`src/rtl/pattern_scheduler.sv`:
```
// pattern_scheduler
//   Chooses which of NUM_SRC test-pattern generators drives the VGA pixel
//   path. Sources advance on a debounced pushbutton (manual) or after a
//   fixed number of frames (auto). A change only takes effect at the start
//   of vsync, optionally after GAP_FRAMES of black.
//
// Ports
//   iCLK     VGA control clock
//   iRST_N   asynchronous active-low reset
//   iRGB     packed sources, source k at [30k+29:30k]
//   iVS      vsync from vga_sync, active-low, already in iCLK domain
//   iNEXT_N  raw pushbutton, active-low, asynchronous
//   iAUTO    raw mode switch (1 = auto), asynchronous
//   oRGB     selected source, or black during a gap
//   oSEL     index of the source currently displayed
//   oGAP     high while black gap frames are shown
//   oSWITCH  one-cycle pulse on the cycle oSEL changes
module pattern_scheduler #(
  parameter int NUM_SRC      = 4,
  parameter int SEL_W        = 2,
  parameter int DWELL_FRAMES = 120,
  parameter int GAP_FRAMES   = 1,
  parameter int DB_CYCLES    = 250000
) (
  input  logic                  iCLK,
  input  logic                  iRST_N,
  input  logic [30*NUM_SRC-1:0] iRGB,
  input  logic                  iVS,
  input  logic                  iNEXT_N,
  input  logic                  iAUTO,
  output logic [29:0]           oRGB,
  output logic [SEL_W-1:0]      oSEL,
  output logic                  oGAP,
  output logic                  oSWITCH
);

  localparam int DW = $clog2(DWELL_FRAMES) + 1;
  localparam int GW = $clog2(GAP_FRAMES + 1) + 1;
  localparam int CW = $clog2(DB_CYCLES);

  localparam logic [DW-1:0]    DWELL_LAST = DW'(DWELL_FRAMES - 1);
  localparam logic [GW-1:0]    GAP_INIT   = GW'(GAP_FRAMES);
  localparam logic [CW-1:0]    DB_LAST    = CW'(DB_CYCLES - 1);
  localparam logic [SEL_W-1:0] SEL_LAST   = SEL_W'(NUM_SRC - 1);

  typedef enum logic {SHOW = 1'b0, GAP = 1'b1} state_t;

  // Input conditioning
  logic          next_s1, next_s2;
  logic          auto_s1, auto_s2, auto_q;
  logic          db_level, db_q;
  logic [CW-1:0] db_cnt;
  logic          vs_q;

  logic press;
  logic tick;
  logic mode_chg;

  always_ff @(posedge iCLK or negedge iRST_N) begin
    if (!iRST_N) begin
      next_s1  <= 1'b1;
      next_s2  <= 1'b1;
      auto_s1  <= 1'b0;
      auto_s2  <= 1'b0;
      auto_q   <= 1'b0;
      db_level <= 1'b1;
      db_q     <= 1'b1;
      db_cnt   <= '0;
      vs_q     <= 1'b0;
    end else begin
      next_s1 <= iNEXT_N;
      next_s2 <= next_s1;
      auto_s1 <= iAUTO;
      auto_s2 <= auto_s1;
      auto_q  <= auto_s2;
      vs_q    <= iVS;
      db_q    <= db_level;
      // The counter only runs while the synchronized button disagrees with
      // the debounced level; any return to the old level restarts it.
      if (next_s2 == db_level) begin
        db_cnt <= '0;
      end else if (db_cnt == DB_LAST) begin
        db_level <= next_s2;
        db_cnt   <= '0;
      end else begin
        db_cnt <= db_cnt + CW'(1);
      end
    end
  end

  assign press    = db_q & ~db_level;
  assign tick     = vs_q & ~iVS;
  assign mode_chg = auto_s2 ^ auto_q;

  // Scheduler
  state_t        state;
  logic          pending;
  logic [DW-1:0] dwell_cnt;
  logic [GW-1:0] gap_cnt;

  logic [SEL_W-1:0] next_sel;
  logic             auto_due;
  logic             advance;

  always_comb begin
    next_sel = (oSEL == SEL_LAST) ? '0 : oSEL + SEL_W'(1);
    auto_due = auto_s2 && (dwell_cnt == DWELL_LAST);
    advance  = pending || auto_due;
  end

  always_ff @(posedge iCLK or negedge iRST_N) begin
    if (!iRST_N) begin
      state     <= SHOW;
      oSEL      <= '0;
      oGAP      <= 1'b0;
      oSWITCH   <= 1'b0;
      pending   <= 1'b0;
      dwell_cnt <= '0;
      gap_cnt   <= '0;
    end else begin
      oSWITCH <= 1'b0;
      case (state)
        SHOW: begin
          if (mode_chg) begin
            pending   <= 1'b0;
            dwell_cnt <= '0;
          end else if (tick) begin
            if (auto_s2) begin
              dwell_cnt <= auto_due ? '0 : dwell_cnt + DW'(1);
            end
            // A press landing on a tick belongs to the next frame boundary.
            pending <= press && !auto_s2;
            if (advance) begin
              if (GAP_FRAMES == 0) begin
                oSEL    <= next_sel;
                oSWITCH <= 1'b1;
              end else begin
                state   <= GAP;
                gap_cnt <= GAP_INIT;
                oGAP    <= 1'b1;
                pending <= 1'b0;
              end
            end
          end else if (press && !auto_s2) begin
            pending <= 1'b1;
          end
        end
        GAP: begin
          pending   <= 1'b0;
          dwell_cnt <= '0;
          if (tick) begin
            gap_cnt <= gap_cnt - GW'(1);
            if (gap_cnt == GW'(1)) begin
              state   <= SHOW;
              oSEL    <= next_sel;
              oGAP    <= 1'b0;
              oSWITCH <= 1'b1;
            end
          end
        end
        default: state <= SHOW;
      endcase
    end
  end

  // Zero-latency pixel mux straight from the registered select.
  always_comb begin
    oRGB = '0;
    if (!oGAP) begin
      for (int k = 0; k < NUM_SRC; k++) begin
        if (oSEL == SEL_W'(k)) oRGB = iRGB[30*k +: 30];
      end
    end
  end

endmodule
```
`config.mk`:
```
export PLATFORM = ihp-sg13g2
export DESIGN_NAME = pattern_scheduler
export DESIGN_NICKNAME = d
export VERILOG_FILES = /design/src/rtl/pattern_scheduler.sv
export SDC_FILE = /design/constraint.sdc
export NUM_CORES = 1
export LEC_CHECK = 0
export BUFFER_PORTS_ARGS = -buffer_cell sg13g2_buf_4
export CORE_MARGIN = 24
export CORE_UTILIZATION = 44
export DETAILED_ROUTE_END_ITERATION = 8
export PLACE_DENSITY_LB_ADDON = 0.1
export SLEW_MARGIN = 20
export SYNTH_ARGS = -nofsm -noshare
export SYNTH_HDL_FRONTEND = slang
export SYNTH_SLANG_ARGS = --single-unit
```
`constraint.sdc`:
```
create_clock -name iCLK -period 1 [get_ports iCLK]
set_input_delay 0.1 -clock iCLK [delete_from_list [all_inputs] [get_ports iCLK]]
set_output_delay 0.1 -clock iCLK [all_outputs]
set_load 0.005 [all_outputs]
```
==> impl_metrics.csv, run 1 <==
group,metric,value,unit
cells_and_area,syn2layout_area_growth,65.2,%
cells_and_area,nets,617,
global_routing,grt_pass1_vias,2799,
clock_tree,numCtsBuffers,9,
floorplan,die_h,156,um
power,powerDensity,801,mW/mm^2
cells_and_area,layout_commonest_cell,"buf_4",
sta,drv_fanout,0,
clock_tree,clkTransAtPathRegs,40,ps
synthesis,synthCells,263,
cells_and_area,final_cell_mix,"buf_4 (174), buf_1 (42), mux4_1 (30), dfrbpq_1 (30), nor2b_1 (24)",
cells_and_area,seqCellArea,0.00208,sq mm
status,violations,"setup timing",
placed_design,pre_cts_ws,-73.2,ps
routing,avgRoutedWirePerCell,32.0,um
synthesis,synth_warnings,1,
routing,dr.pass1.iters,4,
sta,fin_crit_sh,1.12,
power,pwr-share-comb,0.515,
sta,tightest_slew,248,ps
placed_design,hpwl,13400,um
worst_hold_path,hp-class,"primary input to asynchronous set/reset pin",
power,pwr-share-clk,0.109,
routing,antenna_left,0,
global_routing,overflow,0,
placed_design,place.gp.congestion,0.656,
floorplan,start_util,0.466,
power,p_sw_frac,0.231,
floorplan,io_pins,159,
floorplan,dieArea,0.0243,sq mm
global_routing,grt_pass1_wl,21900,um
synthesis,synth.avg_cell_area,19.4,sq um
cells_and_area,multi_input_area,0.00301,sq mm
worst_setup_path,crit_type,"flop to primary output",
clock_tree,clock_sinks,42,
global_routing,grt_usage,0.0832,
routing,dr.first_iter.drc_count,147,
clock_tree,clockBufferDepth,2,
synthesis,synth_cell_types,31,
sta,slew_headroom,0.901,
routing,dr_total_vias,2800,
placed_design,portBuffers,158,
worst_setup_path,cp_max_fo,6,
sta,worst_slack,-118,ps
cells_and_area,drive_gt1_frac,0.483,
worst_setup_path,worstPathArrival,1020,ps
floorplan,fp-row-count,27,
flow_run,drv_cap,0,
sta,finalCriticalPeriod,1120,ps
worst_setup_path,endpoint_kind,"primary output",
power,switching_power,1.56,mW
floorplan,tap_cells,0,
synthesis,ys_ff_latch,42,
worst_setup_path,start_kind,"flop",
cells_and_area,fin_util,0.770,
power,ir_worst_vdd,0.0162,V
power,leakagePower,242,nW
sta,finalClockSkew,5.56,ps
synthesis,yosysSeqAreaShare,0.403,
synthesis,synth_flop_cell,"dfrbpq_1",
clock_tree,cts-root-buf,"buf_4",
sta,hold_viol_final,0,
sta,setup_viol,36,
worst_setup_path,cp_data_required_time,900,ps
power,internal_power,5.21,mW
power,seqPwrFrac,0.376,
floorplan,fp.coreArea,0.0110,sq mm
cells_and_area,antenna_cells,0,
sta,slew_violations,0,
global_routing,grt_max_degree,9,
clock_tree,clock_latency,220,ps
global_routing,antenna_found_initial,0,
clock_tree,cts_tree,"built",
worst_setup_path,reg2reg_slack,-30,ps
sta,hold-worst-slack,79.2,ps
routing,drc,0,
clock_tree,htree_levels,3,
synthesis,synth_nets,388,
sta,timing.fmax,895,MHz
routing,drt-total-wl,15900,um
status,outcome,"complete, but fails checks",
cells_and_area,fillerInstances,441,
synthesis,synth_area,0.00511,sq mm
sta,rsz0062_at_grt,"true",
floorplan,die_width,156,um
routing,viasPerCell,5.63,
## worst max-delay path, cell delays in order, from the launching register on
cell      delay, ps
dfrbpq_2        260
buf_4           160
mux4_1          230
nor2b_1          80
buf_4            80
## cell type report
cell class	count	area share
inverters	12	0.00774
multi-input cells	194	0.356
clock buffers	10	0.0163
repair buffers	233	0.369
clock inverters	6	0.00387
flip-flops and latches	42	0.246
## cells in the mapped netlist (7+ instances only)
cell	number	area share
dfrbpq_1	42	0.40
nor2b_1	31	0.055
mux4_1	30	0.22
nor2_1	22	0.031
xnor2_1	15	0.043
nor3_1	14	0.025
inv_1	12	0.013
nand2_1	10	0.014
nand3_1	10	0.018
nor4_1	10	0.021
xor2_1	9	0.026
a21oi_1	8	0.014
buf_1	8	0.011
nand4_1	7	0.015
## repair_timing
| action | CTS | global route |
|---|---|---|
| setup buffers | 5 | 14 |
| endpoints found under the setup margin | 38 | 50 |
| hold buffers | 3 | 0 |
| endpoints found under the hold margin | 3 | 0 |
| pin swaps | 2 | 20 |
| gates resized for setup | 15 | 50 |
## sequential cells by signal (all words and copies together), names as in the netlist, 2 cells and up
name       cells
gap_cnt        2
oSEL           2
dwell_cnt      8
db_cnt        18
## metal layers
| layer | vias up | track usage | wire, um |
|---|---|---|---|
| Metal1 | 1494 | - | - |
| Metal2 | 1238 | 0.188 | 7540 |
| Metal3 | 68 | 0.148 | 8020 |
| Metal4 | 0 | 0.000566 | 348 |
| Metal5 | - | 0 | 0 |
## power by group through the flow
stage,registers (mW),logic (mW),clock network [mW]
final,2.54,3.49,0.736
after global routing,2.56,3.66,0.812
after CTS,2.54,3.43,0.753
after detailed placement,2.55,3.36,0
after global placement,2.55,3.33,0
after floorplan,2.50,1.94,0
## cells by family after synthesis
kind of cell	count (synthesis)	synth area share
and+or+nand+nor	122	0.224
DFF	42	0.403
muxes	32	0.231
buffers and inverters	27	0.0437
xor gates and xnor gates	24	0.0682
AOI/OAI and AO/OA	16	0.0312
## through the flow
step / instances / total power, mW / instance area, sq um / setup TNS [ps]
2_1_floorplan: 263 / 4.44 / 5110 / -2.86
3_5_place_dp: 459 / 5.91 / 7720 / -167
5_1_grt: 497 / 7.03 / 8440 / -5910
4_1_cts: 483 / 6.71 / 8040 / -3150
3_3_place_gp: 459 / 5.87 / 7720 / 0
6_report: 497 / 6.77 / 8440 / -3100
## final timing paths
kind / startpoint / endpoint / cells after the start
setup / recovery: oSEL[1]$_DFFE_PN0P_ / oRGB[20] / 4
hold / removal: iRST_N / db_q$_DFF_PN1_ / 1
setup reg to reg: db_cnt[0]$_DFF_PN0_ / db_cnt[17]$_DFF_PN0_ / 5
hold reg to reg: next_s1$_DFF_PN1_ / next_s2$_DFF_PN1_ / 0
max in group asynchronous: iRST_N / auto_s1$_DFF_PN0_ / 3
min in group iCLK: iVS / oSWITCH$_DFF_PN0_ / 3
(Power assumes the default switching activity.)
==> run 2: changes to the inputs <==
--- a/config.mk
+++ b/config.mk
@@ -5,9 +5,10 @@
 export SDC_FILE = /design/constraint.sdc
 export NUM_CORES = 1
 export LEC_CHECK = 0
+export ABC_AREA = 1
 export BUFFER_PORTS_ARGS = -buffer_cell sg13g2_buf_4
 export CORE_MARGIN = 24
-export CORE_UTILIZATION = 44
+export CORE_UTILIZATION = 42
 export DETAILED_ROUTE_END_ITERATION = 8
 export PLACE_DENSITY_LB_ADDON = 0.1
 export SLEW_MARGIN = 20
==> impl_metrics.csv, run 2 <==
group,metric,value,unit
routing,viasPerCell,5.63,
synthesis,synth_nets,432,
cells_and_area,multi_input_area,0.00228,sq mm
synthesis,ys_ff_latch,42,
synthesis,synth_flop_cell,"dfrbpq_1",
floorplan,start_util,0.440,
floorplan,die_width,151,um
status,violations,"setup timing",
sta,slew_violations,0,
worst_setup_path,cpMostUsedCell,"nor3_2",
global_routing,grt_usage,0.0936,
sta,tns,-7810,ps
cells_and_area,fin_cells,585,
sta,worst_slack,-354,ps
floorplan,die_h,151,um
worst_setup_path,path_buf_inv,2,
routing,dr.first_iter.drc_count,189,
power,power.total,7.53,mW
cells_and_area,fillerInstances,370,
sta,fin_crit_sh,1.35,
global_routing,grt_pass1_wl,23100,um
synthesis,yosysSeqAreaShare,0.466,
routing,drt-total-wl,17000,um
cells_and_area,seqCellArea,0.00207,sq mm
placed_design,hpwl,13200,um
clock_tree,cts_tree,"built",
power,ir_worst_vdd,0.0113,V
cells_and_area,largest_reg_flops,18,
power,leakagePower,196,nW
synthesis,synth.most_common_cell,"a22oi_1",
placed_design,dpl-instance-area,0.00736,sq mm
routing,avgRoutedWirePerCell,29.0,um
worst_setup_path,endpoint_kind,"flop",
floorplan,tap_cells,0,
cells_and_area,fin_util,0.836,
synthesis,synth_area_leaders,"dfrbpq_1 (47%), a22oi_1 (15%), a21oi_1 (7.8%)",
placed_design,place_inst,528,
clock_tree,clkTransAtPathRegs,50,ps
clock_tree,clock_sinks,42,
cells_and_area,layout_commonest_cell,"buf_4",
global_routing,grt_pass1_vias,3134,
routing,drc,0,
placed_design,place.gp.congestion,0.648,
routing,dr_total_vias,3291,
worst_setup_path,crit_type,"flop to flop",
sta,tightest_slew,235,ps
routing,dr.pass1.iters,4,
synthesis,yosysTopAreaCellShare,0.466,
synthesis,synthCells,307,
floorplan,fp.coreArea,0.0100,sq mm
cells_and_area,reg.largest.list,"db_cnt: 18 flops, dwell_cnt: 8 flops",
worst_setup_path,slowest_stage,"dfrbpq_2",
cells_and_area,final_cell_mix,"buf_4 (168), buf_1 (78), a22oi_1 (60)",
cells_and_area,antenna_cells,0,
global_routing,grt_max_degree,9,
worst_setup_path,start_kind,"flop",
global_routing,antenna_found_initial,0,
sta,rsz0062_at_grt,"true",
synthesis,synth_cell_types,25,
synthesis,synth_area,0.00442,sq mm
sta,hold-worst-slack,73.5,ps
synthesis,synth_warnings,1,
flow_run,drv_cap,0,
cells_and_area,drive_gt1_frac,0.487,
clock_tree,clock_latency,230,ps
cells_and_area,nets,705,
floorplan,dieArea,0.0227,sq mm
cells_and_area,final_cell_area,0.00840,sq mm
cells_and_area,largest_register,"db_cnt",
status,outcome,"complete, but fails checks",
sta,finalCriticalPeriod,1350,ps
global_routing,overflow,0,
sta,timing.fmax,739,MHz
floorplan,io_pins,159,
routing,antenna_left,0,
sta,setup_viol,50,
cells_and_area,syn2layout_area_growth,90.0,%
worst_setup_path,worstPathArrival,1460,ps
clock_tree,htree_levels,3,
worst_setup_path,crit_chain,"inv_8 > nor3_2 > nand4_1 > nor3_2 > nand4_1 > buf_2 > nor3_2 > nand3_1 > nand2b_2 > nor2b_2",
sta,hold_viol_final,0,
synthesis,ys_top_cells_by_count,"a22oi_1 (60), dfrbpq_1 (42), a21oi_1 (38)",
worst_setup_path,cpLargestDelayFamily,"simple AND/OR/NAND/NOR gates",
sta,slew_headroom,0.906,
clock_tree,clockBufferDepth,2,
synthesis,synth.avg_cell_area,14.4,sq um
floorplan,fp-row-count,26,
worst_setup_path,cp_data_required_time,1110,ps
synthesis,synth_area_leader_cell,"dfrbpq_1",
sta,drv_fanout,0,
worst_hold_path,hp-class,"primary input to asynchronous set/reset pin",
sta,finalClockSkew,6.40,ps
placed_design,portBuffers,158,
placed_design,pre_cts_ws,-332,ps
power,powerDensity,896,mW/mm^2
clock_tree,cts-root-buf,"buf_4",
clock_tree,numCtsBuffers,9,
worst_setup_path,slowest_delay,220,ps
worst_setup_path,cp_max_fo,3,
## run 2: cell types whose count changed after synthesis, sizes merged, moves of 8 or more
cell,change
a21oi,+30
a22oi,+60
inv,+23
mux4,-30
nand2,+12
nand3,-8
nor2,+12
nor2b,-25
nor3,+11
nor4,-10
xnor2,-13
xor2,-8
## run 2: area by class of cell
cell class / count / share of cell area
Inverter: 35 / 0.0272
Multi-Input combinational cell: 214 / 0.271
Sequential cell: 42 / 0.247
Clock buffer: 10 / 0.0164
Clock inverter: 6 / 0.00389
Timing Repair Buffer: 278 / 0.435
## run 2: kinds of logic after synthesis
family	synth area share
buffers and inverters	0.0723
AOI/OAI and AO/OA	0.250
xor gates and xnor gates	0.00985
and+or+nand+nor	0.198
DFF	0.466
muxes	0.00411
## run 2: per-layer routing
metal,vias up,wire length (um),global-route usage,part of all wire
Metal1,1689,-,-,-
Metal2,1511,8060,0.219,0.48
Metal3,89,8400,0.160,0.50
Metal4,2,485,0.00124,0.029
Metal5,-,10,0,0.00059
## run 2: path summary, 6_finish.rpt
check	startpoint	endpoint	slack, ps	depth (start not counted)
min in group iCLK	auto_s1$_DFF_PN0_	auto_s2$_DFF_PN0_	200	0
worst max-delay path	db_cnt[2]$_DFF_PN0_	db_cnt[17]$_DFF_PN0_	-350	10
worst min-delay path	iRST_N	dwell_cnt[4]$_DFFE_PN0P_	70	1
worst min register to register	auto_s1$_DFF_PN0_	auto_s2$_DFF_PN0_	200	0
max in group asynchronous	iRST_N	db_cnt[7]$_DFF_PN0_	590	3
worst max register to register	db_cnt[2]$_DFF_PN0_	db_cnt[17]$_DFF_PN0_	-350	10
## run 2: worst register-to-register path: stages, from the launching register on
cell,delay [ps]
dfrbpq_2,220
inv_8,30
nor3_2,100
nand4_1,180
nor3_2,110
nand4_1,100
buf_2,110
nor3_2,110
nand3_1,140
nand2b_2,50
nor2b_2,90
## run 2: repair_timing
item,in CTS,in global routing
hold buffers,3,0
setup buffers,26,24
pin swaps,21,26
resized for setup,47,47
endpoints found under the hold margin,3,0
endpoints found under the setup margin,51,55
## run 2: power breakdown
part           internal [mW]  switching (mW)
clock network          0.360           0.393
registers               2.45           0.101
logic                   2.41            1.81
==> run 3: changes to the inputs <==
--- a/config.mk
+++ b/config.mk
@@ -7,7 +7,6 @@
 export LEC_CHECK = 0
 export ABC_AREA = 1
 export BUFFER_PORTS_ARGS = -buffer_cell sg13g2_buf_4
-export CORE_MARGIN = 24
 export CORE_UTILIZATION = 42
 export DETAILED_ROUTE_END_ITERATION = 8
 export PLACE_DENSITY_LB_ADDON = 0.1
@@ -15,3 +14,4 @@
 export SYNTH_ARGS = -nofsm -noshare
 export SYNTH_HDL_FRONTEND = slang
 export SYNTH_SLANG_ARGS = --single-unit
+export TNS_END_PERCENT = 1
==> impl_metrics.csv, run 3 (synthesized netlist as in run 2, its figures left out) <==
group,metric,value,unit
status,outcome,"complete, but fails checks",
status,violations,"setup timing",
floorplan,fp-row-count,26,
cells_and_area,final_cell_mix,"buf_4 (175), a22oi_1 (60), buf_1 (55)",
routing,drt-total-wl,14100,um
cells_and_area,antenna_cells,0,
floorplan,die_width,138,um
worst_setup_path,crit_chain,"inv_8 > nor3_2 > nand4_1 > nor3_2 > nand4_1 > buf_2 > nor3_2 > nand3_1 > nand2b_2 > nor2b_2",
cells_and_area,reg.largest.list,"db_cnt: 18 flops, dwell_cnt: 8 flops",
routing,dr.max_layer_used,"Metal4",
flow_run,drv_cap,0,
floorplan,io_pins,159,
power,leakagePower,214,nW
cells_and_area,drive_gt1_frac,0.435,
sta,finalCriticalPeriod,1330,ps
routing,metal3_length,7250,um
floorplan,tap_cells,0,
clock_tree,clkTransAtPathRegs,50,ps
routing,wl_metal2,6530,um
clock_tree,clockBufferDepth,2,
worst_setup_path,cpLargestDelayFamily,"simple AND/OR/NAND/NOR gates",
worst_setup_path,reg2reg_slack,-330,ps
clock_tree,numCtsBuffers,9,
clock_tree,clock_sinks,42,
worst_setup_path,r2r_cells,10,
global_routing,grt_usage,0.101,
cells_and_area,syn2layout_area_growth,76.2,%
clock_tree,cts-root-buf,"buf_4",
routing,viasPerCell,5.45,
worst_setup_path,timing.rr.end,"db_cnt[17]$_DFF_PN0_",
global_routing,grt_pass1_wl,21400,um
sta,hold_viol_final,0,
clock_tree,htree_levels,3,
sta,slew_headroom,0.907,
sta,fin_crit_sh,1.33,
worst_setup_path,slowest_stage,"dfrbpq_2",
floorplan,start_util,0.440,
worst_setup_path,slowest_delay,220,ps
worst_setup_path,cp_max_fo,3,
power,ir_worst_vdd,0.00975,V
routing,dr.first_iter.drc_count,156,
worst_setup_path,crit_type,"flop to flop",
power,powerDensity,869,mW/mm^2
worst_setup_path,cp_num_cells,10,
power,power.total,6.77,mW
routing,dr_total_vias,3006,
worst_setup_path,worstPathArrival,1440,ps
sta,finalClockSkew,4.80,ps
worst_setup_path,cp_data_required_time,1110,ps
placed_design,portBuffers,158,
worst_hold_path,hp-class,"primary input to asynchronous set/reset pin",
routing,drc,0,
sta,rsz0062_at_grt,"true",
routing,antenna_left,0,
worst_setup_path,cpMostUsedCell,"nor3_2",
worst_setup_path,r2r-start,"db_cnt[2]$_DFF_PN0_",
sta,slew_violations,0,
worst_setup_path,start_kind,"flop",
floorplan,dieArea,0.0189,sq mm
routing,dr.pass1.iters,4,
placed_design,hpwl,12200,um
sta,timing.fmax,750,MHz
floorplan,die_h,138,um
cells_and_area,largest_reg_flops,18,
worst_setup_path,path_buf_inv,2,
worst_setup_path,endpoint_kind,"flop",
global_routing,overflow,0,
routing,avgRoutedWirePerCell,25.5,um
global_routing,grt_max_degree,9,
global_routing,grt_pass1_vias,3039,
cells_and_area,layout_commonest_cell,"buf_4",
sta,setup_viol,47,
clock_tree,cts_tree,"built",
sta,worst_slack,-334,ps
floorplan,fp.coreArea,0.0100,sq mm
sta,hold-worst-slack,72.9,ps
sta,drv_fanout,0,
placed_design,place.gp.congestion,0.660,
cells_and_area,fillerInstances,449,
cells_and_area,nets,673,
global_routing,antenna_found_initial,0,
routing,metal4_length,277,um
clock_tree,clock_latency,230,ps
cells_and_area,largest_register,"db_cnt",
sta,tightest_slew,233,ps
-- run 3: final cells by class --
cell class                 count  area, sq um  area share
inverter                      35          221      0.0284
clock buffer                   9          131      0.0168
clock inverter                 6         32.7     0.00419
sequential                    42         2070       0.266
multi-input combinational    214         2130       0.274
timing repair buffer         246         3200       0.411
-- run 3: metal layers --
metal | up-vias | global-route usage
Metal5 | - | 0
Metal3 | 43 | 0.179
Metal1 | 1617 | -
Metal4 | 0 | 0.00293
Metal2 | 1346 | 0.228
-- run 3: timing repair --
action | in CTS | in global routing
pin swaps | 7 | 10
endpoints found under the hold margin | 3 | 0
setup endpoints to repair | 52 | 56
gates resized for setup | 33 | 24
hold buffers | 3 | 0
setup buffers | 1 | 0
-- run 3: report_power, final --
part,switching (mW),internal [mW]
sequential,0.0932,2.45
clock,0.382,0.349
combinational,1.54,1.95
-- run 3: through the flow --
step | std cells | util | TNS, ps | worst slack, ps | area, sq um
after floorplan | 307 | - | -2660 | -419 | 4420
after global placement | 533 | 0.730 | -2110 | -291 | 7340
after detailed placement | 533 | 0.730 | -2750 | -344 | 7340
after CTS | 552 | 0.766 | -6140 | -350 | 7690
after global routing | 552 | 0.775 | -10210 | -480 | 7790
final | 552 | 0.775 | -5250 | -334 | 7790
-- run 3: worst max-delay path by stage --
stage	start	slack, ps	to
3_3_place_gp	db_cnt[2]$_DFF_PN0_	-290	db_cnt[17]$_DFF_PN0_
5_1_grt	db_cnt[0]$_DFF_PN0_	-480	db_cnt[17]$_DFF_PN0_
6_report	db_cnt[2]$_DFF_PN0_	-330	db_cnt[17]$_DFF_PN0_
3_5_place_dp	db_cnt[2]$_DFF_PN0_	-340	db_cnt[17]$_DFF_PN0_
2_1_floorplan	db_cnt[2]$_DFF_PN0_	-420	db_cnt[17]$_DFF_PN0_
4_1_cts	db_cnt[2]$_DFF_PN0_	-350	db_cnt[17]$_DFF_PN0_
